This design was run with a modified .lib file in place of the original IHP SG13G2 PDK's. Gate delays, capacitances and power were changed (see the excerpt below), so these are not the results of the original IHP SG13G2. The PDK's .lef, .gds and wire RC files are unchanged.

[config.mk]
export PLATFORM = ihp-sg13g2
export DESIGN_NAME = mmio_io_bridge
export DESIGN_NICKNAME = d
export VERILOG_FILES = /design/src/rtl/mmio_io_bridge.sv
export SDC_FILE = /design/constraint.sdc
export NUM_CORES = 1
export LEC_CHECK = 0
export BUFFER_PORTS_ARGS = -buffer_cell sg13g2_buf_2
export CAP_MARGIN = 30
export CORE_MARGIN = 35
export CORE_UTILIZATION = 49
export DETAILED_ROUTE_END_ITERATION = 12
export LIB_FILES = /design/modified/sg13g2_stdcell_typ_1p20V_25C.lib
export MAX_ROUTING_LAYER = Metal4
export PLACE_DENSITY = 0.88
export SYNTH_ARGS = -nofsm -noshare
export SYNTH_HDL_FRONTEND = slang
export SYNTH_SLANG_ARGS = --single-unit
[constraint.sdc]
create_clock -name clk -period 2.15 [get_ports clk]
set_input_delay 0 -clock clk [delete_from_list [all_inputs] [get_ports clk]]
set_output_delay 0 -clock clk [all_outputs]
set_load 0.01 [all_outputs]
[src/rtl/mmio_io_bridge.sv]
// Memory-mapped switch/LED peripheral: debounced switches with sticky rising-edge flags and irq,
// a CPU LED register, and a fixed or auto-scanning view of the debug channels.
module mmio_io_bridge #(
  parameter int              DATA_W       = 16,
  parameter int              ADDR_W       = 16,
  parameter logic [ADDR_W-1:0] IO_BASE    = 16'hFF00,
  parameter int              SW_W         = 4,
  parameter int              LED_W        = 8,
  parameter int              NCH          = 4,
  parameter int              DEBOUNCE_CYC = 16,
  parameter int              SCAN_CYC     = 1024
) (
  input  logic                   clk,
  input  logic                   reset,
  input  logic [ADDR_W-1:0]      addr,
  input  logic [DATA_W-1:0]      wdata,
  input  logic                   we,
  output logic [DATA_W-1:0]      rdata,
  output logic                   hit,
  input  logic [SW_W-1:0]        sw_raw,
  input  logic [NCH*LED_W-1:0]   dbg,
  output logic [LED_W-1:0]       led,
  output logic                   sw_irq
);

  localparam int DB_W  = $clog2(DEBOUNCE_CYC);
  localparam int SC_W  = $clog2(SCAN_CYC);
  localparam int IDX_W = (NCH > 1) ? $clog2(NCH) : 1;

  logic [ADDR_W-1:0] off;
  logic              wr_led, wr_edge, wr_ctrl;

  logic [LED_W-1:0]  led_data_reg;
  logic [SW_W-1:0]   sync1_reg, sync2_reg;
  logic [SW_W-1:0]   sw_state_reg;
  logic [SW_W-1:0]   sw_edge_reg, sw_edge_next;
  logic [SW_W-1:0]   accept;
  logic [SW_W-1:0]   edge_clr;
  logic              irq_en_reg;
  logic [1:0]        mode_reg;
  logic [3:0]        chan_reg;
  logic [SC_W-1:0]   scan_cnt_reg, scan_cnt_next;
  logic [IDX_W-1:0]  scan_idx_reg, scan_idx_next;
  logic [LED_W-1:0]  led_reg, led_next;
  logic              sw_irq_reg;
  logic [DATA_W-1:0] rdata_mux;
  logic [LED_W-1:0]  ch [NCH];
  logic              unused_wdata;

  // Unsigned offset compare covers both ends of the window in one test.
  assign off     = addr - IO_BASE;
  assign hit     = (off < ADDR_W'(4));
  assign wr_led  = we & hit & (off[1:0] == 2'd0);
  assign wr_edge = we & hit & (off[1:0] == 2'd2);
  assign wr_ctrl = we & hit & (off[1:0] == 2'd3);

  assign unused_wdata = ^wdata;

  generate
    for (genvar gi = 0; gi < NCH; gi++) begin : g_ch
      assign ch[gi] = dbg[gi*LED_W +: LED_W];
    end

    for (genvar gi = 0; gi < SW_W; gi++) begin : g_deb
      logic [DB_W-1:0] cnt_reg;
      logic            mism;

      assign mism       = sync2_reg[gi] ^ sw_state_reg[gi];
      assign accept[gi] = mism & (cnt_reg == DB_W'(DEBOUNCE_CYC - 1));

      // Counts only while the synced bit disagrees with the accepted state.
      always_ff @(posedge clk or posedge reset) begin
        if (reset) begin
          cnt_reg <= '0;
        end else if (!mism || accept[gi]) begin
          cnt_reg <= '0;
        end else begin
          cnt_reg <= cnt_reg + DB_W'(1);
        end
      end
    end
  endgenerate

  // A rising edge landing on the same cycle as a write-1-clear keeps the flag set.
  always_comb begin
    edge_clr     = wr_edge ? wdata[SW_W-1:0] : '0;
    sw_edge_next = (sw_edge_reg & ~edge_clr) | (accept & sync2_reg);
  end

  always_comb begin
    scan_cnt_next = '0;
    scan_idx_next = '0;
    if (mode_reg == 2'b10) begin
      if (scan_cnt_reg == SC_W'(SCAN_CYC - 1)) begin
        scan_idx_next = (scan_idx_reg == IDX_W'(NCH - 1)) ? '0 : scan_idx_reg + IDX_W'(1);
      end else begin
        scan_cnt_next = scan_cnt_reg + SC_W'(1);
        scan_idx_next = scan_idx_reg;
      end
    end
  end

  always_comb begin
    led_next = led_data_reg;
    case (mode_reg)
      2'b01: begin
        led_next = '0;
        for (int k = 0; k < NCH; k++) begin
          if (chan_reg == 4'(k)) led_next = ch[k];
        end
      end
      2'b10: begin
        led_next = '0;
        for (int k = 0; k < NCH; k++) begin
          if (scan_idx_reg == IDX_W'(k)) led_next = ch[k];
        end
      end
      default: led_next = led_data_reg;
    endcase
  end

  always_comb begin
    rdata_mux = '0;
    if (hit) begin
      case (off[1:0])
        2'd0: rdata_mux[LED_W-1:0] = led_data_reg;
        2'd1: rdata_mux[SW_W-1:0]  = sw_state_reg;
        2'd2: rdata_mux[SW_W-1:0]  = sw_edge_reg;
        default: begin
          rdata_mux[0]   = irq_en_reg;
          rdata_mux[2:1] = mode_reg;
          rdata_mux[7:4] = chan_reg;
        end
      endcase
    end
  end

  always_ff @(posedge clk or posedge reset) begin
    if (reset) begin
      led_data_reg <= '0;
      sync1_reg    <= '0;
      sync2_reg    <= '0;
      sw_state_reg <= '0;
      sw_edge_reg  <= '0;
      irq_en_reg   <= 1'b0;
      mode_reg     <= 2'b00;
      chan_reg     <= 4'd0;
      scan_cnt_reg <= '0;
      scan_idx_reg <= '0;
      led_reg      <= '0;
      sw_irq_reg   <= 1'b0;
    end else begin
      sync1_reg    <= sw_raw;
      sync2_reg    <= sync1_reg;
      sw_state_reg <= sw_state_reg ^ accept;
      sw_edge_reg  <= sw_edge_next;
      if (wr_led) begin
        led_data_reg <= wdata[LED_W-1:0];
      end
      if (wr_ctrl) begin
        irq_en_reg <= wdata[0];
        mode_reg   <= wdata[2:1];
        chan_reg   <= wdata[7:4];
      end
      scan_cnt_reg <= scan_cnt_next;
      scan_idx_reg <= scan_idx_next;
      led_reg      <= led_next;
      sw_irq_reg   <= irq_en_reg & (|sw_edge_reg);
    end
  end

  assign rdata  = rdata_mux;
  assign led    = led_reg;
  assign sw_irq = sw_irq_reg;

endmodule

[ihp-sg13g2_excerpts/config.mk]
# From ihp-sg13g2/config.mk (excerpt)
# A value set with ?= is a default, which the design's own settings replace.
export DONT_USE_CELLS += \
sg13g2_lgcp_1 \
sg13g2_sighold \
sg13g2_slgcp_1 \
sg13g2_dfrbp_2
export CORE_MARGIN ?= 17.5
export PLACE_DENSITY ?= 0.65
export MIN_ROUTING_LAYER    ?= Metal2
export MAX_ROUTING_LAYER    ?= Metal5
[ihp-sg13g2_excerpts/tech.lef]
# From ihp-sg13g2/lef/sg13g2_tech.lef (excerpt)
LAYER Metal1
  TYPE ROUTING ;
  DIRECTION HORIZONTAL ;
  PITCH 0.42 ;
  WIDTH 0.16 ;
END Metal1
LAYER Metal2
  TYPE ROUTING ;
  DIRECTION VERTICAL ;
  PITCH 0.48 ;
  WIDTH 0.20 ;
END Metal2
LAYER Metal3
  TYPE ROUTING ;
  DIRECTION HORIZONTAL ;
  PITCH 0.42 ;
  WIDTH 0.20 ;
END Metal3
LAYER Metal4
  TYPE ROUTING ;
  DIRECTION VERTICAL ;
  PITCH 0.48 ;
  WIDTH 0.20 ;
END Metal4
LAYER Metal5
  TYPE ROUTING ;
  DIRECTION HORIZONTAL ;
  PITCH 0.42 ;
  WIDTH 0.20 ;
END Metal5
# From ihp-sg13g2/lef/sg13g2_stdcell.lef (excerpt)
SITE CoreSite
  CLASS CORE ;
  SIZE 0.48 BY 3.78 ;
END CoreSite
[ihp-sg13g2_excerpts/setRC.tcl]
# From ihp-sg13g2/setRC.tcl (excerpt)
# kohm/um and pF/um, for estimates until the routed wires are extracted.
set_layer_rc -layer Metal2 -resistance 2.53519E-03 -capacitance 1.69121E-04
set_layer_rc -layer Metal3 -resistance 1.54329E-03 -capacitance 1.82832E-04
set_layer_rc -layer Metal4 -resistance 6.31424E-04 -capacitance 1.66454E-04
set_layer_rc -layer Metal5 -resistance 6.84051E-04 -capacitance 8.57431E-05
set_wire_rc -signal -resistance 2.07259E-03 -capacitance 1.73072E-04
set_wire_rc -clock -resistance 2.48603E-03 -capacitance 1.44812E-04
[ihp-sg13g2_excerpts/modified/cells.lib]
/* modified .lib (not the original values) */
/* An excerpt, not the whole library; the values are the modified ones that the flow read. It holds,
   for a selection of cell families, the type with the most instances after synthesis (run 1). Some
   cells of the worst setup path after layout (run 1) are included. Delay tables are given for some
   arcs of that path, cut to the rows and columns near its slews and loads. The other tables are
   samples, cut to their first index points. Everything else is left out. */
/* /design/modified/sg13g2_stdcell_typ_1p20V_25C.lib (modified) */
library (sg13g2_stdcell_typ_1p20V_25C) {
  delay_model : table_lookup;
  capacitive_load_unit (1,pf);
  leakage_power_unit : "1pW";
  time_unit : "1ns";
  voltage_unit : "1V";
  input_threshold_pct_fall : 50;
  input_threshold_pct_rise : 50;
  nom_voltage : 1.2;
  output_threshold_pct_fall : 50;
  output_threshold_pct_rise : 50;
  slew_lower_threshold_pct_fall : 20;
  slew_lower_threshold_pct_rise : 20;
  slew_upper_threshold_pct_fall : 80;
  slew_upper_threshold_pct_rise : 80;
  power_lut_template (POWER_7x7ds1) {
    variable_1 : input_transition_time;
    variable_2 : total_output_net_capacitance;
  }
  lu_table_template (TIMING_DELAY_7x7ds1) {
    variable_1 : input_net_transition;
    variable_2 : total_output_net_capacitance;
  }
  power_lut_template (passive_POWER_7x1ds1) {
    variable_1 : input_transition_time;
  }
  cell (sg13g2_a21oi_1) {
    area : 9.072;
    cell_leakage_power : 99.595;
    pin (Y) {
      direction : "output";
      function : "!((A1*A2)+B1)";
      timing () {
        related_pin : "A1";
        timing_sense : negative_unate;
        timing_type : combinational;
        cell_rise (TIMING_DELAY_7x7ds1) {
          index_1 ("0.0186, 0.0966");
          index_2 ("0.001, 0.0234, 0.039");
          values ( \
            "0.0670816, 0.255545, 0.384292", \
            "0.103886, 0.301962, 0.431315" \
          );
        }
      }
    }
    pin (A1) {
      direction : "input";
      capacitance : 0.00274267;
    }
    pin (A2) {
      direction : "input";
      capacitance : 0.00277504;
    }
    pin (B1) {
      direction : "input";
      capacitance : 0.00261924;
    }
  }
  cell (sg13g2_and2_1) {
    area : 9.072;
    cell_leakage_power : 82.566;
    pin (X) {
      direction : "output";
      function : "(A*B)";
      timing () {
        related_pin : "A";
        timing_sense : positive_unate;
        timing_type : combinational;
        cell_rise (TIMING_DELAY_7x7ds1) {
          index_1 ("0.0186, 0.0966");
          index_2 ("0.001, 0.0234, 0.039");
          values ( \
            "0.0689494, 0.140485, 0.185936", \
            "0.102427, 0.174975, 0.220347" \
          );
        }
      }
    }
    pin (A) {
      direction : "input";
      capacitance : 0.00249171;
    }
    pin (B) {
      direction : "input";
      capacitance : 0.0024854;
    }
  }
  cell (sg13g2_buf_1) {
    area : 7.2576;
    cell_leakage_power : 71.7061;
    pin (X) {
      direction : "output";
      function : "A";
      timing () {
        related_pin : "A";
        timing_sense : positive_unate;
        timing_type : combinational;
        cell_rise (TIMING_DELAY_7x7ds1) {
          index_1 ("0.174, 0.3294");
          index_2 ("0.0234, 0.039");
          values ( \
            "0.220305, 0.276502", \
            "0.261488, 0.31758" \
          );
        }
      }
    }
    pin (A) {
      direction : "input";
      capacitance : 0.0028066;
    }
  }
  cell (sg13g2_buf_2) {
    area : 9.072;
    pin (X) {
      direction : "output";
      function : "A";
      timing () {
        related_pin : "A";
        timing_sense : positive_unate;
        timing_type : combinational;
        cell_rise (TIMING_DELAY_7x7ds1) {
          index_1 ("0.0966, 0.174");
          index_2 ("0.001, 0.0468, 0.078");
          values ( \
            "0.120626, 0.212493, 0.268888", \
            "0.151876, 0.245653, 0.302135" \
          );
        }
      }
    }
    pin (A) {
      direction : "input";
      capacitance : 0.00324788;
    }
  }
  cell (sg13g2_dfrbpq_1) {
    area : 48.9888;
    cell_leakage_power : 270.573;
    pin (Q) {
      direction : "output";
      function : "IQ";
      timing () {
        related_pin : "CLK";
        timing_sense : non_unate;
        timing_type : rising_edge;
        cell_rise (TIMING_DELAY_7x7ds1) {
          index_1 ("0.0186, 0.0966");
          index_2 ("0.0234, 0.039");
          values ( \
            "0.361136, 0.431741", \
            "0.423314, 0.494108" \
          );
        }
      }
    }
    pin (CLK) {
      direction : "input";
      capacitance : 0.00254811;
      internal_power () {
        rise_power (passive_POWER_7x1ds1) {
          index_1 ("0.0186, 0.0966");
          values ( \
            "0.00883744, 0.0085284" \
          );
        }
      }
    }
    pin (D) {
      direction : "input";
      capacitance : 0.00130605;
    }
    pin (RESET_B) {
      direction : "input";
      capacitance : 0.00467973;
    }
    ff (IQ,IQN) {
      clear : "RESET_B'";
      clocked_on : "CLK";
      next_state : "D";
    }
  }
  cell (sg13g2_inv_1) {
    area : 5.4432;
    cell_leakage_power : 31.5016;
    pin (Y) {
      direction : "output";
      function : "!(A)";
      timing () {
        related_pin : "A";
        timing_sense : negative_unate;
        timing_type : combinational;
        cell_rise (TIMING_DELAY_7x7ds1) {
          index_1 ("0.0186, 0.0966");
          index_2 ("0.001, 0.0234, 0.039");
          values ( \
            "0.0339318, 0.14008, 0.211426", \
            "0.0657251, 0.210175, 0.284364" \
          );
        }
      }
    }
    pin (A) {
      direction : "input";
      capacitance : 0.00275275;
    }
  }
  cell (sg13g2_mux2_1) {
    area : 18.144;
    cell_leakage_power : 137.95;
    pin (X) {
      direction : "output";
      function : "(!S*A0)+(S*A1)";
      internal_power () {
        related_pin : "S";
        rise_power (POWER_7x7ds1) {
          index_1 ("0.0186, 0.0966");
          index_2 ("0.001, 0.0234, 0.039");
          values ( \
            "0.00989368, 0.0103085, 0.0103385", \
            "0.00979412, 0.0101879, 0.0102516" \
          );
        }
      }
    }
    pin (A0) {
      direction : "input";
      capacitance : 0.00325324;
    }
    pin (A1) {
      direction : "input";
      capacitance : 0.00337499;
    }
    pin (S) {
      direction : "input";
      capacitance : 0.00590886;
    }
  }
  cell (sg13g2_mux4_1) {
    area : 38.1024;
    pin (X) {
      direction : "output";
      function : "(A0*(!S0*!S1))+(A1*(S0*!S1))+(A2*(!S0*S1))+(A3*(S0*S1))";
      timing () {
        related_pin : "A3";
        timing_sense : positive_unate;
        timing_type : combinational;
        cell_rise (TIMING_DELAY_7x7ds1) {
          index_1 ("0.0966, 0.174, 0.3294");
          index_2 ("0.001, 0.0234");
          values ( \
            "0.309725, 0.453156", \
            "0.360706, 0.505726", \
            "0.441832, 0.591813" \
          );
        }
      }
    }
    pin (A0) {
      direction : "input";
      capacitance : 0.00325541;
    }
    pin (A1) {
      direction : "input";
      capacitance : 0.0032289;
    }
    pin (A2) {
      direction : "input";
      capacitance : 0.00325383;
    }
    pin (A3) {
      direction : "input";
      capacitance : 0.00332609;
    }
    pin (S0) {
      direction : "input";
      capacitance : 0.00965107;
    }
    pin (S1) {
      direction : "input";
      capacitance : 0.00587112;
    }
  }
  cell (sg13g2_nand2_1) {
    area : 7.2576;
    cell_leakage_power : 38.9979;
    pin (Y) {
      direction : "output";
      function : "!(A*B)";
      timing () {
        related_pin : "A";
        timing_sense : negative_unate;
        timing_type : combinational;
        cell_rise (TIMING_DELAY_7x7ds1) {
          index_1 ("0.0186, 0.0966, 0.174");
          index_2 ("0.001, 0.0234, 0.039");
          values ( \
            "0.0240811, 0.0920719, 0.137902", \
            "0.0463279, 0.137284, 0.184748", \
            "0.0574301, 0.173106, 0.22624" \
          );
        }
      }
    }
    pin (A) {
      direction : "input";
      capacitance : 0.00323224;
    }
    pin (B) {
      direction : "input";
      capacitance : 0.00333549;
    }
  }
  cell (sg13g2_nor2_1) {
    area : 7.2576;
    cell_leakage_power : 49.7541;
    pin (Y) {
      direction : "output";
      function : "!(A+B)";
      internal_power () {
        related_pin : "B";
        rise_power (POWER_7x7ds1) {
          index_1 ("0.0186, 0.0966, 0.174");
          index_2 ("0.001, 0.0234");
          values ( \
            "0.00229732, 0.00272701", \
            "0.00221153, 0.00246651", \
            "0.00237001, 0.00244376" \
          );
        }
      }
    }
    pin (A) {
      direction : "input";
      capacitance : 0.00334475;
    }
    pin (B) {
      direction : "input";
      capacitance : 0.00321097;
    }
  }
  cell (sg13g2_nor2b_1) {
    area : 9.072;
    pin (Y) {
      direction : "output";
      function : "!(A+!B_N)";
      timing () {
        related_pin : "B_N";
        timing_sense : positive_unate;
        timing_type : combinational;
        cell_rise (TIMING_DELAY_7x7ds1) {
          index_1 ("0.0186, 0.0966");
          index_2 ("0.001, 0.0234, 0.039");
          values ( \
            "0.107836, 0.304798, 0.439491", \
            "0.158143, 0.355478, 0.490584" \
          );
        }
      }
    }
    pin (A) {
      direction : "input";
      capacitance : 0.00321583;
    }
    pin (B_N) {
      direction : "input";
      capacitance : 0.00249252;
    }
  }
  cell (sg13g2_o21ai_1) {
    area : 9.072;
    cell_leakage_power : 53.1888;
    pin (Y) {
      direction : "output";
      function : "!((A1+A2)*B1)";
      timing () {
        related_pin : "A1";
        timing_sense : negative_unate;
        timing_type : combinational;
        cell_rise (TIMING_DELAY_7x7ds1) {
          index_1 ("0.0186, 0.0966, 0.174");
          index_2 ("0.001, 0.0234, 0.039");
          values ( \
            "0.0648363, 0.216918, 0.321054", \
            "0.0924879, 0.248351, 0.352762", \
            "0.110467, 0.275252, 0.380045" \
          );
        }
      }
    }
    pin (A1) {
      direction : "input";
      capacitance : 0.00330412;
    }
    pin (A2) {
      direction : "input";
      capacitance : 0.00327379;
    }
    pin (B1) {
      direction : "input";
      capacitance : 0.00314544;
    }
  }
  cell (sg13g2_or2_1) {
    area : 9.072;
    cell_leakage_power : 49.4048;
    pin (X) {
      direction : "output";
      function : "(A+B)";
      timing () {
        related_pin : "A";
        timing_sense : positive_unate;
        timing_type : combinational;
        cell_rise (TIMING_DELAY_7x7ds1) {
          index_1 ("0.0186, 0.0966");
          index_2 ("0.001, 0.0234");
          values ( \
            "0.0569304, 0.123564", \
            "0.0944657, 0.161628" \
          );
        }
      }
    }
    pin (A) {
      direction : "input";
      capacitance : 0.00301187;
    }
    pin (B) {
      direction : "input";
      capacitance : 0.00280249;
    }
  }
  cell (sg13g2_tielo) {
    area : 7.2576;
    cell_leakage_power : 39.3366;
    pin (L_LO) {
      direction : "output";
      function : "0";
    }
  }
  cell (sg13g2_xnor2_1) {
    area : 14.5152;
    cell_leakage_power : 140.232;
    pin (Y) {
      direction : "output";
      function : "!(A^B)";
      timing () {
        related_pin : "A";
        timing_sense : non_unate;
        timing_type : combinational;
        cell_rise (TIMING_DELAY_7x7ds1) {
          index_1 ("0.0186, 0.0966, 0.174");
          index_2 ("0.001, 0.0234");
          values ( \
            "0.0913854, 0.313177", \
            "0.137656, 0.367219", \
            "0.166399, 0.413897" \
          );
        }
      }
    }
    pin (A) {
      direction : "input";
      capacitance : 0.00657749;
    }
    pin (B) {
      direction : "input";
      capacitance : 0.00595332;
    }
  }
}
(results with the modified .lib)
# Word-level counts from Yosys, hierarchy flattened
# Cells that the tools add are included.
# totals
register_bits	68
input_bits	71
out_inout_bits	26
# op_classes
n_addsub	7
magnitude_cmp	1
eq_ne	17
muxes	23
bitwise	18
reduce_logical	13
# ops
cell	n
$mux W8	9
$mux W10	2
$mux W4	5
$add A4 B1 Y4 const B	4
$eq A4 B4 Y1 const B	4
$lt A16 B3 Y1 const B	1
$pmux W8 S2	1
$sub A16 B16 Y16 const B	1
$add A10 B1 Y10 const B	1
$eq A10 B10 Y1 const B	1
$eq A2 B2 Y1 const B	5
$and A1 B1 Y1	9
$pmux W3 S3	1
$and A4 B4 Y4	2
$eq A4 B2 Y1 const B	2
$pmux W4 S2	1
$eq A2 B1 Y1 const B	3
$mux W2	3
$eq A4 B1 Y1 const B	1
$logic_not A1 Y1	4
$logic_not A2 Y1	2
$logic_not A4 Y1	1
$logic_or A1 B1 Y1	4
$not A4 Y4	1
other kinds (8)	11

# Depth between registers and ports, before layout
# Gate-level depths: netlist (run 1).
# depth
ltp_word	8
mapped_depth	5
mapped_depth_nobuf	4

# Least setup slack after synthesis (run 1)
# OpenSTA, ideal clock, no wires.
# synth_path
path_kind	reg2reg
from	register scan_cnt_reg[0]
to	register scan_idx_reg[0]
arrival_ns	1.261
slack_ns	0.670
path_stages_with_launch	5
path_buffers	0
period_less_slack_ns	1.480
path_cell_list	dfrbpq_1 > nand4_1 > nor4_2 > xnor2_1 > nor2_1
# synth_via
elab_chain_len	2
# synth_rtl
item	line_no	text
start, declared	42	logic [SC_W-1:0] scan_cnt_reg, scan_cnt_next;
start signal, assigned	165	scan_cnt_reg <= scan_cnt_next;
$eq A10 B10 Y1	94	if (scan_cnt_reg == SC_W'(SCAN_CYC - 1)) begin
$ne A2 B1 Y1 (no source line)	--	
end signal, assigned	166	scan_idx_reg <= scan_idx_next;
end, declared	43	logic [IDX_W-1:0] scan_idx_reg, scan_idx_next;
# Every way passes these cells.
# A chain may end at the register's enable or synchronous reset.

# Final worst setup path (run 1)
# layout_path
from	register mode_reg[0]
to	output port rdata[1]
# layout_via
elab_chain_len	2
# layout_rtl
item	line_no	text
start, declared	40	logic [1:0] mode_reg;
start signal, assigned	162	mode_reg <= wdata[2:1];
$pmux W3 S3	125	case (off[1:0])
$mux W8	124	if (hit) begin
end, declared	18	output logic [DATA_W-1:0] rdata,
# Every way passes these cells.

# Use of the excerpt's cells after synthesis (run 1)
# synth_cell_usage
cell_type	n	area_um2
dfrbpq_1	68	3331.2
nor2_1	35	254.0
mux2_1	20	362.9
mux4_1	19	723.9
nand2_1	17	123.4
xnor2_1	16	232.2
nor2b_1	13	117.9
buf_1	11	79.8
a21oi_1	10	90.7
inv_1	10	54.4
and2_1	7	63.5
o21ai_1	4	36.3
buf_2	3	27.2
or2_1	1	9.1
tielo	1	7.3
other types (12)	67	798.0
total	302	6312.0

# Slew, load and delay along the final worst setup path (run 1)
# Extracted parasitics: loads include the wires, and delays are computed at the effective capacitance, not at the whole load.
# layout_path_start
path_kind	reg2out
launch_clk_at_ns	0.4881
# layout_arcs
cell_type	pins	edge_in_out	wire_delay_in_ns	input_transition_ns	fanout	output_load_pF	arc_delay_ns
dfrbpq_1	CLK -> Q	rise -> rise	0.0000	0.0464	6	0.0257	0.3935
buf_1	A -> X	rise -> rise	0.0001	0.1793	5	0.0323	0.2535
mux4_1	A3 -> X	rise -> rise	0.0004	0.1779	1	0.0028	0.3746
nor2b_1	B_N -> Y	rise -> rise	0.0000	0.0648	1	0.0077	0.1963
buf_2	A -> X	rise -> rise	0.0001	0.1393	1	0.0184	0.1730
# layout_path_end
arrival_ns	1.8801
required_ns	2.1500
slack_ns	0.2699

(results with the modified .lib)
==> results.md, run 1 <==
* Total of max-cap violations at 0
* Hold Crit Class: in -> reg
* Commonest non-fill, non-tap cell in the layout: buf_2
* Root buf cell: buf_4
* Worst slew pin tran at between 0.5 and 0.6 ns
* Final Cycle Share at 0.874
* Number of cells upsized or downsized after cts at 0
* Global Route Usage Sum at 0.0773
* Post-synthesis sequential area ratio at 0.528
* Setup Viol. Count Final at 0
* Initial antenna violation count at 0
* Share of layout cells above drive strength 1 at 0.233
* Starting Density at 0.508
* Netlist Area Pre-Place at ~0.0063 sq mm
* Core footprint at around 0.012 sq mm
* Most frequent cells in the layout: buf_2, dfrbpq_1, nor2_1, buf_1, inv_1
* GP Congestion at ~0.63
* Worst Path Required at about 2.2 ns
* Drt wl/cell at roughly 32 microns
* Leak at 225 nW
* Drc violations at 0
* Critical-path top delay cell: dfrbpq_1
* Hold Startpoint: addr[4]
* DIE WIDTH at 184 microns
* CTS Hold Bufs at 16
* Yosys cell types at 27
* Setup bufs post-CTS at 0
* Worst skew pair latency at between 0.4 and 0.5 ns
* Metal2 WL at roughly 8.1 mm
* CP max FO at 6
* Startpoint Class: flop
* Number of synthesis warnings at 1
* H-Tree Depth at 4
* Final Hold Violating Endpoints at 0
* Worst Setup Path Type: reg -> out
* Total wire length at 14.1 mm
* I/O pin count at 97
* Internal Power at approximately 0.0019 W
* CP delay by family, top: buffers and inverters
* Final clock skew at between 0.01 and 0.015 ns
* Initial DRT Pass Iterations at 4
* WL Metal3 at about 5.2 mm
* DR WL Metal4 at between 800 and 900 microns
* Setup crit end kind: output port
* Violated checks: fanout limit
* Gr ovfl total at 0
* Gate power share at 0.056
* Reg2reg start: mode_reg[0]
* CTS tree: done
* Status: finished, violations left
* Flop pwr share at 0.599
* Clock share of power at 0.344
* Via Count at approximately 2800
* DR vias/cell at approximately 6.3
* Net Sw Power at between 0.0004 and 0.0005 W
* PwrDens at ~300 mW/mm^2
* Max-slew headroom at 0.781
* Largest register FFs at 16
* Core Util, Final at 0.632
* Final Critical Period at between 1.5 and 2 ns
* Mapped Avg Cell Area at ~21 sq um
* ANT nets after route at 0
* TritonCTS Buffers at 17
* Peak Freq at 532 MHz
* IO Port Bufs at 80
* Mapped Cells at slightly above 300
* Die span in y at between 150 and 200 microns
* Initial DRC Count at around 180
* Arr. time, crit path at ~1.9 ns
* First-pass GRT wire length at ~21 mm
* N_taps at 0
* Final HPWL DP at 11.0 mm
* RSZ-0062 raised after global routing: no
* Area Growth Syn to Fin at 24.3%
* Longest Clk Path Bufs at 2
* Number of global-route vias before repair at 2746
* Yosys reg bits at 68
* CP Cell Sequence: buf_1 -> mux4_1 -> nor2b_1 -> buf_2
* Maximum VDD drop at just under 0.003 V
* WP buf/inv at 2
* Max-fanout violation count at 1
* Largest net degree at the start of global routing at 17
* # nets final at between 500 and 600
* Switching share of power at 0.197
* Setup TNS Final at 0 ns
* Fin. max-slew vios at 0
* DIE AREA at between 0.03 and 0.04 sq mm
* Max incr delay on CP at around 0.39 ns
* Clk sinks at 68
* Setup crit start: mode_reg[0]
* Clock slew at reported path FFs at roughly 0.050 ns
* Number of diodes at 0
* Rows at 29
cell usage after synthesis:
cell / count / area, sq um
nor2_1: 35 / 254
xor2_1: 12 / 174
mux2_1: 20 / 363
nor2b_1: 13 / 118
and2_1: 7 / 63.5
buf_2: 3 / 27.2
nand4_1: 8 / 87.1
nand2_1: 17 / 123
nor2_2: 1 / 10.9
a221oi_1: 5 / 72.6
buf_1: 11 / 79.8
nor4_2: 2 / 43.5
nor3_1: 7 / 63.5
and4_1: 3 / 43.5
a22oi_1: 8 / 86.8
mux4_1: 19 / 724
xnor2_1: 16 / 232
dfrbpq_1: 68 / 3330
nor4_1: 2 / 21.8
inv_1: 10 / 54.4
buf_4: 4 / 58.1
or2_1: 1 / 9.07
nand3_1: 11 / 99.8
o21ai_1: 4 / 36.3
tielo: 1 / 7.26
a21oi_1: 10 / 90.7
nand2b_1: 4 / 36.3
cell type report:
| type | instances | area [sq um] |
|---|---|---|
| Fill cell | 579 | 4570 |
| Tie cell | 8 | 58.1 |
| Clock inverter | 12 | 65.3 |
| Clock buffer | 17 | 392 |
| Sequential cell | 68 | 3330 |
| Multi-Input combinational cell | 205 | 2750 |
| Timing Repair Buffer | 123 | 1190 |
| Inverter | 10 | 56.2 |
routing by layer:
metal | global-route usage | part of all wire
Metal4 | 0.00362 | 0.058
Metal5 | - | 0
Metal2 | 0.159 | 0.58
Metal3 | 0.0712 | 0.37
final timing paths:
path                       cells after the start        endpoint  slack, ns
hold / removal                                 5  sw_edge_reg[2]       0.06
setup reg to reg                               4          led[2]       0.31
setup / recovery                               4        rdata[1]       0.27
max in group asynchronous                      5          led[5]       1.01
hold reg to reg                                0    sync2_reg[3]       0.32
min in group asynchronous                      3  sw_edge_reg[1]       0.48
stage by stage:
stage	total power, W	setup WS (ns)	instance area, sq um	cells	hold WS, ns
finish	0.00232	0.270	7840	443	0.0561
global route	0.00240	0.108	7840	443	0.0802
CTS	0.00232	0.254	7840	443	0.0292
detailed placement	0.00152	0.310	7130	398	0.135
global placement	0.00151	0.341	7130	398	0.134
floorplan	0.00147	0.670	6360	309	0.0525
power groups by stage:
stage / registers, W / logic [W] / clock network [W]
after CTS: 0.00139 / 0.000129 / 0.000808
after global routing: 0.00139 / 0.000144 / 0.000863
after floorplan: 0.00141 / 0.0000640 / 0
after global placement: 0.00141 / 0.000109 / 0
final: 0.00139 / 0.000131 / 0.000798
after detailed placement: 0.00141 / 0.000115 / 0
worst register-to-register path, delay by kind of cell (launching register included):
kind                   cells  stage delay [ns]
AOI/OAI and AO/OA          2             0.42
buffers and inverters      1             0.26
DFF                        1             0.39
and+or+nand+nor            1             0.52
cell families after synthesis:
family / synth area share
DFF: 0.528
AOI/OAI and AO/OA: 0.0454
muxes: 0.172
buffers and inverters: 0.0348
xor gates and xnor gates: 0.0644
other: 0.00115
and+or+nand+nor: 0.154
Power figures use the tool's default switching activity.
==> run 2: changes to the inputs <==
--- a/config.mk
+++ b/config.mk
@@ -7,7 +7,7 @@
 export LEC_CHECK = 0
 export BUFFER_PORTS_ARGS = -buffer_cell sg13g2_buf_2
 export CAP_MARGIN = 30
-export CORE_MARGIN = 35
+export CORE_MARGIN = 18
 export CORE_UTILIZATION = 49
 export DETAILED_ROUTE_END_ITERATION = 12
 export LIB_FILES = /design/modified/sg13g2_stdcell_typ_1p20V_25C.lib
(results with the modified .lib)
==> results.md, run 2 (synthesized netlist as in run 1, its figures left out) <==
* CTS tree: done (unchanged)
* Total wire length at 12.7 mm (was 14.1 mm)
* Root buf cell: buf_4 (unchanged)
* Area Growth Syn to Fin at 23.9% (was 24.3%)
* Die span in y at 150 microns (was 184 microns)
* Hold_ws at 0.0247 ns (was 0.0561 ns)
* Arr. time, crit path at 2.07 ns (was 1.88 ns)
* Drt wl/cell at 28.8 microns (was 31.9 microns)
* Drc violations at 0 (unchanged)
* Worst Path Required at 2.39 ns (was 2.15 ns)
* Starting Density at 0.510 (was 0.508)
* Final HPWL DP at 9.69 mm (was 11.0 mm)
* Number of global-route vias before repair at 2841 (was 2746)
* CP max FO at 7 (was 6)
* First-pass GRT wire length at 19.6 mm (was 20.7 mm)
* # nets final at 500 (was 504)
* I/O pin count at 97 (unchanged)
* Commonest non-fill, non-tap cell in the layout: buf_2 (unchanged)
* Clk sinks at 68 (unchanged)
* Hold Path Depth at 5 (unchanged)
* Share of layout cells above drive strength 1 at 0.235 (was 0.233)
* Hold Crit Class: in -> reg (unchanged)
* Final worst slack at 0.315 ns (was 0.270 ns)
* DIE AREA at 0.0224 sq mm (was 0.0337 sq mm)
* Status: finished, violations left (unchanged)
* TritonCTS Buffers at 17 (unchanged)
* Layout Cells excl Fill at 439 (was 443)
* Peak Freq at 545 MHz (was 532 MHz)
* FF-to-FF path depth at 4 (unchanged)
* Setup TNS Final at 0 ns (unchanged)
* Longest Clk Path Bufs at 2 (unchanged)
* Number of diodes at 0 (unchanged)
* Reg2reg start: mode_reg[0] (unchanged)
* Gr ovfl total at 0 (unchanged)
* Worst Hold End: sw_edge_reg[2] (unchanged)
* Reg-to-reg endpoint: led[0] (was led[2])
* Worst slew pin tran at 0.516 ns (was 0.549 ns)
* Startpoint Class: flop (unchanged)
* Initial antenna violation count at 0 (unchanged)
* Largest net degree at the start of global routing at 17 (unchanged)
* Worst slack at placement at 0.392 ns (was 0.310 ns)
* DIE WIDTH at 150 microns (was 184 microns)
* Worst skew pair latency at 0.48 ns (was 0.49 ns)
* Setup Viol. Count Final at 0 (unchanged)
* Initial DRC Count at 195 (was 182)
* Fin. max-slew vios at 0 (unchanged)
* Setup bufs post-CTS at 0 (unchanged)
* Clock slew at reported path FFs at 0.05 ns (about the same)
* Final clock skew at 0.00616 ns (was 0.0110 ns)
* Initial DRT Pass Iterations at 4 (unchanged)
* Final Hold Violating Endpoints at 0 (unchanged)
* Max-slew headroom at 0.794 (was 0.781)
* H-Tree Depth at 4 (unchanged)
* Most frequent cells in the layout: buf_2, dfrbpq_1, nor2_1, buf_1, inv_1 (unchanged)
* Global Route Usage Sum at 0.109 (was 0.0773)
* DR vias/cell at 6.26 (was 6.27)
* Final Critical Period at 1.84 ns (was 1.88 ns)
* Max-fanout violation count at 1 (unchanged)
* R2r setup slk at 0.31 ns (about the same)
* Maximum VDD drop at 0.00447 V (was 0.00289 V)
* Post-Place Cells at 395 (was 398)
* PwrDens at 296 mW/mm^2 (was 295 mW/mm^2)
* GP Congestion at 0.613 (was 0.626)
* Tot Pwr at 0.00231 W (was 0.00232 W)
* Setup crit end kind: flop (was output port)
* Core footprint at 0.0124 sq mm (about the same)
* Total of max-cap violations at 0 (unchanged)
* N_taps at 0 (unchanged)
* Hold Startpoint: addr[6] (was addr[4])
* Largest register FFs at 16 (unchanged)
* Worst Setup Path Type: reg -> reg (was reg -> out)
* ANT nets after route at 0 (unchanged)
* Final Cycle Share at 0.854 (was 0.874)
* RSZ-0062 raised after global routing: no (unchanged)
* Via Count at 2750 (was 2776)
* Rows at 29 (unchanged)
* IO Port Bufs at 80 (unchanged)
* Violated checks: fanout limit (unchanged)
* Leak at 225 nW (about the same)
## run 2: cell types whose count changed in the layout (fill, tap and decap cells not counted)
cell,delta
buf_1,-3
buf_2,-1
buf_8,+1
dlygate4sd3_1,-1
## run 2: worst max path at each step
stage,from,endpoint,slack (ns),cells past startpoint
floorplan,scan_cnt_reg[0],scan_idx_reg[0],0.67,4
global placement,chan_reg[0],led[0],0.44,3
detailed placement,mode_reg[0],led[0],0.39,4
CTS,chan_reg[0],rdata[4],0.36,4
global route,mode_reg[0],led[7],0.18,4
finish,mode_reg[0],led[0],0.31,4
## run 2: per-stage QoR
stage | util | cell area (sq um)
floorplan | - | 6360
global placement | 0.576 | 7120
detailed placement | 0.576 | 7120
CTS | 0.632 | 7820
global route | 0.632 | 7820
finish | 0.632 | 7820
## run 2: critical path, stage by stage, from the launching register on
cell,delay (ns)
dfrbpq_1,0.38
inv_1,0.27
nor3_1,0.52
a221oi_1,0.24
a21oi_1,0.18
## run 2: repair_timing
item / in CTS / in global routing
endpoints found under the setup margin: 0 / 0
endpoints found under the hold margin: 27 / 0
hold buffers: 15 / 0
resized for setup: 0 / 0
## run 2: routing by layer
layer	vias to the layer above	global-route usage	wire length (microns)
Metal2	1273	0.220	7450
Metal5	-	-	0
Metal4	0	0.00332	408
Metal1	1402	-	-
Metal3	75	0.106	4800
## run 2: final cells by class
type                    count  area, sq um
clock buffers              17          392
clock inverters            12         65.3
fillers                   568         4550
inverters                  10         56.2
multi-input cells         205         2750
flip-flops and latches     68         3330
tie cells                   8         58.1
repair buffers            119         1160
## run 2: power breakdown
group | total, W | internal (W) | switching, W
Combinational | 0.000131 | 0.0000665 | 0.0000645
Sequential | 0.00139 | 0.00137 | 0.0000166
Clock | 0.000794 | 0.000422 | 0.000371
Total | 0.00231 | 0.00186 | 0.000452
==> run 3: changes to the inputs <==
--- a/config.mk
+++ b/config.mk
@@ -7,12 +7,14 @@
 export LEC_CHECK = 0
 export BUFFER_PORTS_ARGS = -buffer_cell sg13g2_buf_2
 export CAP_MARGIN = 30
+export CELL_PAD_IN_SITES_DETAIL_PLACEMENT = 0
+export CELL_PAD_IN_SITES_GLOBAL_PLACEMENT = 1
 export CORE_MARGIN = 18
-export CORE_UTILIZATION = 49
+export CORE_UTILIZATION = 39
 export DETAILED_ROUTE_END_ITERATION = 12
 export LIB_FILES = /design/modified/sg13g2_stdcell_typ_1p20V_25C.lib
 export MAX_ROUTING_LAYER = Metal4
-export PLACE_DENSITY = 0.88
+export PLACE_DENSITY = 0.87
 export SYNTH_ARGS = -nofsm -noshare
 export SYNTH_HDL_FRONTEND = slang
 export SYNTH_SLANG_ARGS = --single-unit
(results with the modified .lib)
==> results.md, run 3 (synthesized netlist as in run 1, its figures left out) <==
* Leak at 364 nW (was 225 nW)
* N_taps at 0 (unchanged)
* H-Tree Depth at 4 (unchanged)
* Clock share of power at 0.343 (about the same)
* Hold Crit Class: in -> reg (unchanged)
* Net Sw Power at 0.000447 W (was 0.000452 W)
* CP delay by family, top: simple AND/OR/NAND/NOR gates (unchanged)
* Setup bufs post-CTS at 0 (unchanged)
* R2r setup slk at 0.32 ns (was 0.31 ns)
* Violated checks: fanout limit (unchanged)
* Reg-to-reg endpoint: led[0] (unchanged)
* I/O pin count at 97 (unchanged)
* First-pass GRT wire length at 18.3 mm (was 19.6 mm)
* Hold Path Depth at 5 (unchanged)
* Rows at 33 (was 29)
* Tot Pwr at 0.00231 W (about the same)
* Core Util, Final at 0.498 (was 0.632)
* FF-to-FF path depth at 4 (unchanged)
* Register Area at 0.00333 sq mm (unchanged)
* Number of cells upsized or downsized after cts at 0 (unchanged)
* Hold Startpoint: addr[4] (was addr[6])
* ANT nets after route at 0 (unchanged)
* Clock slew at reported path FFs at 0.05 ns (about the same)
* IO Port Bufs at 80 (unchanged)
* Setup crit end kind: flop (unchanged)
* Critical-path top delay cell: nor3_1 (unchanged)
* Worst slew pin tran at 0.527 ns (was 0.516 ns)
* Number of global-route vias before repair at 2862 (was 2841)
* Worst skew pair latency at 0.49 ns (was 0.48 ns)
* Share of layout cells above drive strength 1 at 0.235 (about the same)
* Global Route Usage Sum at 0.0846 (was 0.109)
* PwrDens at 293 mW/mm^2 (was 296 mW/mm^2)
* TritonCTS Buffers at 17 (unchanged)
* Final Critical Period at 1.83 ns (was 1.84 ns)
* Setup crit start: mode_reg[0] (unchanged)
* CP max FO at 8 (was 7)
* Die span in y at 163 microns (was 150 microns)
* CTS tree: done (unchanged)
* DIE WIDTH at 163 microns (was 150 microns)
* Worst Hold End: sw_edge_reg[0] (was sw_edge_reg[2])
* DIE AREA at 0.0266 sq mm (was 0.0224 sq mm)
* Gate power share at 0.056 (was 0.057)
* Starting Density at 0.399 (was 0.510)
* Worst Path Required at 2.41 ns (was 2.39 ns)
* Final clock skew at 0.00430 ns (was 0.00616 ns)
* Root buf cell: buf_4 (unchanged)
* # nets final at 503 (was 500)
* Maximum VDD drop at 0.00320 V (was 0.00447 V)
* Fin. max-slew vios at 0 (unchanged)
* Worst Setup Path Type: reg -> reg (unchanged)
* Final HPWL DP at 9.13 mm (was 9.69 mm)
* Number of diodes at 0 (unchanged)
* Max-fanout violation count at 1 (unchanged)
* Reg2reg start: mode_reg[0] (unchanged)
* Startpoint Class: flop (unchanged)
* GP Congestion at 0.568 (was 0.613)
* DR vias/cell at 5.94 (was 6.26)
* Final Cycle Share at 0.853 (was 0.854)
* Switching share of power at 0.193 (was 0.196)
* Initial DRC Count at 124 (was 195)
* Most frequent cells in the layout: buf_2, dfrbpq_1, nor2_1, inv_1, buf_1 (was buf_2, dfrbpq_1, nor2_1, buf_1, inv_1)
* Gr ovfl total at 0 (unchanged)
* Largest register FFs at 16 (unchanged)
* Total wire length at 11.7 mm (was 12.7 mm)
* Largest net degree at the start of global routing at 17 (unchanged)
* Longest Clk Path Bufs at 2 (unchanged)
* Peak Freq at 545 MHz (about the same)
* Status: finished, violations left (unchanged)
* Initial antenna violation count at 0 (unchanged)
* Core footprint at 0.0158 sq mm (was 0.0124 sq mm)
* RSZ-0062 raised after global routing: no (unchanged)
* Max-slew headroom at 0.790 (was 0.794)
* Setup TNS Final at 0 ns (unchanged)
* Initial DRT Pass Iterations at 4 (unchanged)
* Setup Viol. Count Final at 0 (unchanged)
* Final Hold Violating Endpoints at 0 (unchanged)
* Total of max-cap violations at 0 (unchanged)
* Internal Power at 0.00186 W (about the same)
* WP buf/inv at 1 (unchanged)
* Commonest non-fill, non-tap cell in the layout: buf_2 (unchanged)
* Area of the multi-input gates at 0.00275 sq mm (unchanged)
* Max incr delay on CP at 0.53 ns (was 0.52 ns)
* Area Growth Syn to Fin at 24.8% (was 23.9%)
* Fill count at 881 (was 568)
* Drc violations at 0 (unchanged)
* CP Cell Sequence: inv_1 -> nor3_1 -> a221oi_1 -> a21oi_1 (unchanged)
* Clk sinks at 68 (unchanged)
* Drt wl/cell at 26.5 microns (was 28.8 microns)
* Flop pwr share at 0.601 (was 0.600)
* Arr. time, crit path at 2.09 ns (was 2.07 ns)
* Via Count at 2627 (was 2750)
run 3: worst reg2reg max path, delay by kind of cell (launching register included):
kind	cells	stage delay (ns)
DFF	1	0.37
buffers and inverters	1	0.28
AOI/OAI and AO/OA	2	0.41
and+or+nand+nor	1	0.53
run 3: through the flow:
stage          area, sq um  instances  hold WS (ns)  setup slack (ns)
6_report              7880        442        0.0198             0.315
2_1_floorplan         6360        309        0.0525             0.670
5_1_grt               7880        442        0.0271             0.119
3_3_place_gp          7130        395         0.134             0.420
3_5_place_dp          7130        395         0.133             0.362
4_1_cts               7880        442       0.00877             0.330
run 3: worst max-delay path by stage:
stage / cells past startpoint / endpoint
2_1_floorplan: 4 / scan_idx_reg[0]
3_3_place_gp: 4 / led[7]
3_5_place_dp: 4 / led[0]
4_1_cts: 4 / led[0]
5_1_grt: 4 / led[0]
6_report: 4 / led[0]
run 3: area by class of cell:
| class | instances | area share |
|---|---|---|
| tie cells | 8 | 0.00737 |
| clock inverters | 12 | 0.00829 |
| multi-input cells | 205 | 0.350 |
| flip-flops and latches | 68 | 0.423 |
| inverters | 10 | 0.00714 |
| repair buffers | 122 | 0.155 |
| clock buffers | 17 | 0.0498 |
run 3: repair_timing:
action                                  4_1_cts  5_1_grt
hold endpoints to repair                     26        0
hold buffers                                 18        0
endpoints found under the setup margin        0        0
run 3: power groups by stage:
stage,Combinational [W],Sequential (W),Clock (W)
final,0.000128,0.00139,0.000793
after global routing,0.000140,0.00139,0.000863
after CTS,0.000128,0.00139,0.000804
after detailed placement,0.000114,0.00141,0
after global placement,0.000111,0.00141,0
after floorplan,0.0000640,0.00141,0
run 3: routing by layer:
metal,vias up,part of all wire,routed length (microns),track usage
Metal3,32,0.40,4630,0.0875
Metal5,-,0,0,-
Metal2,1192,0.59,6910,0.164
Metal1,1403,-,-,-
Metal4,0,0.013,148,0.00154
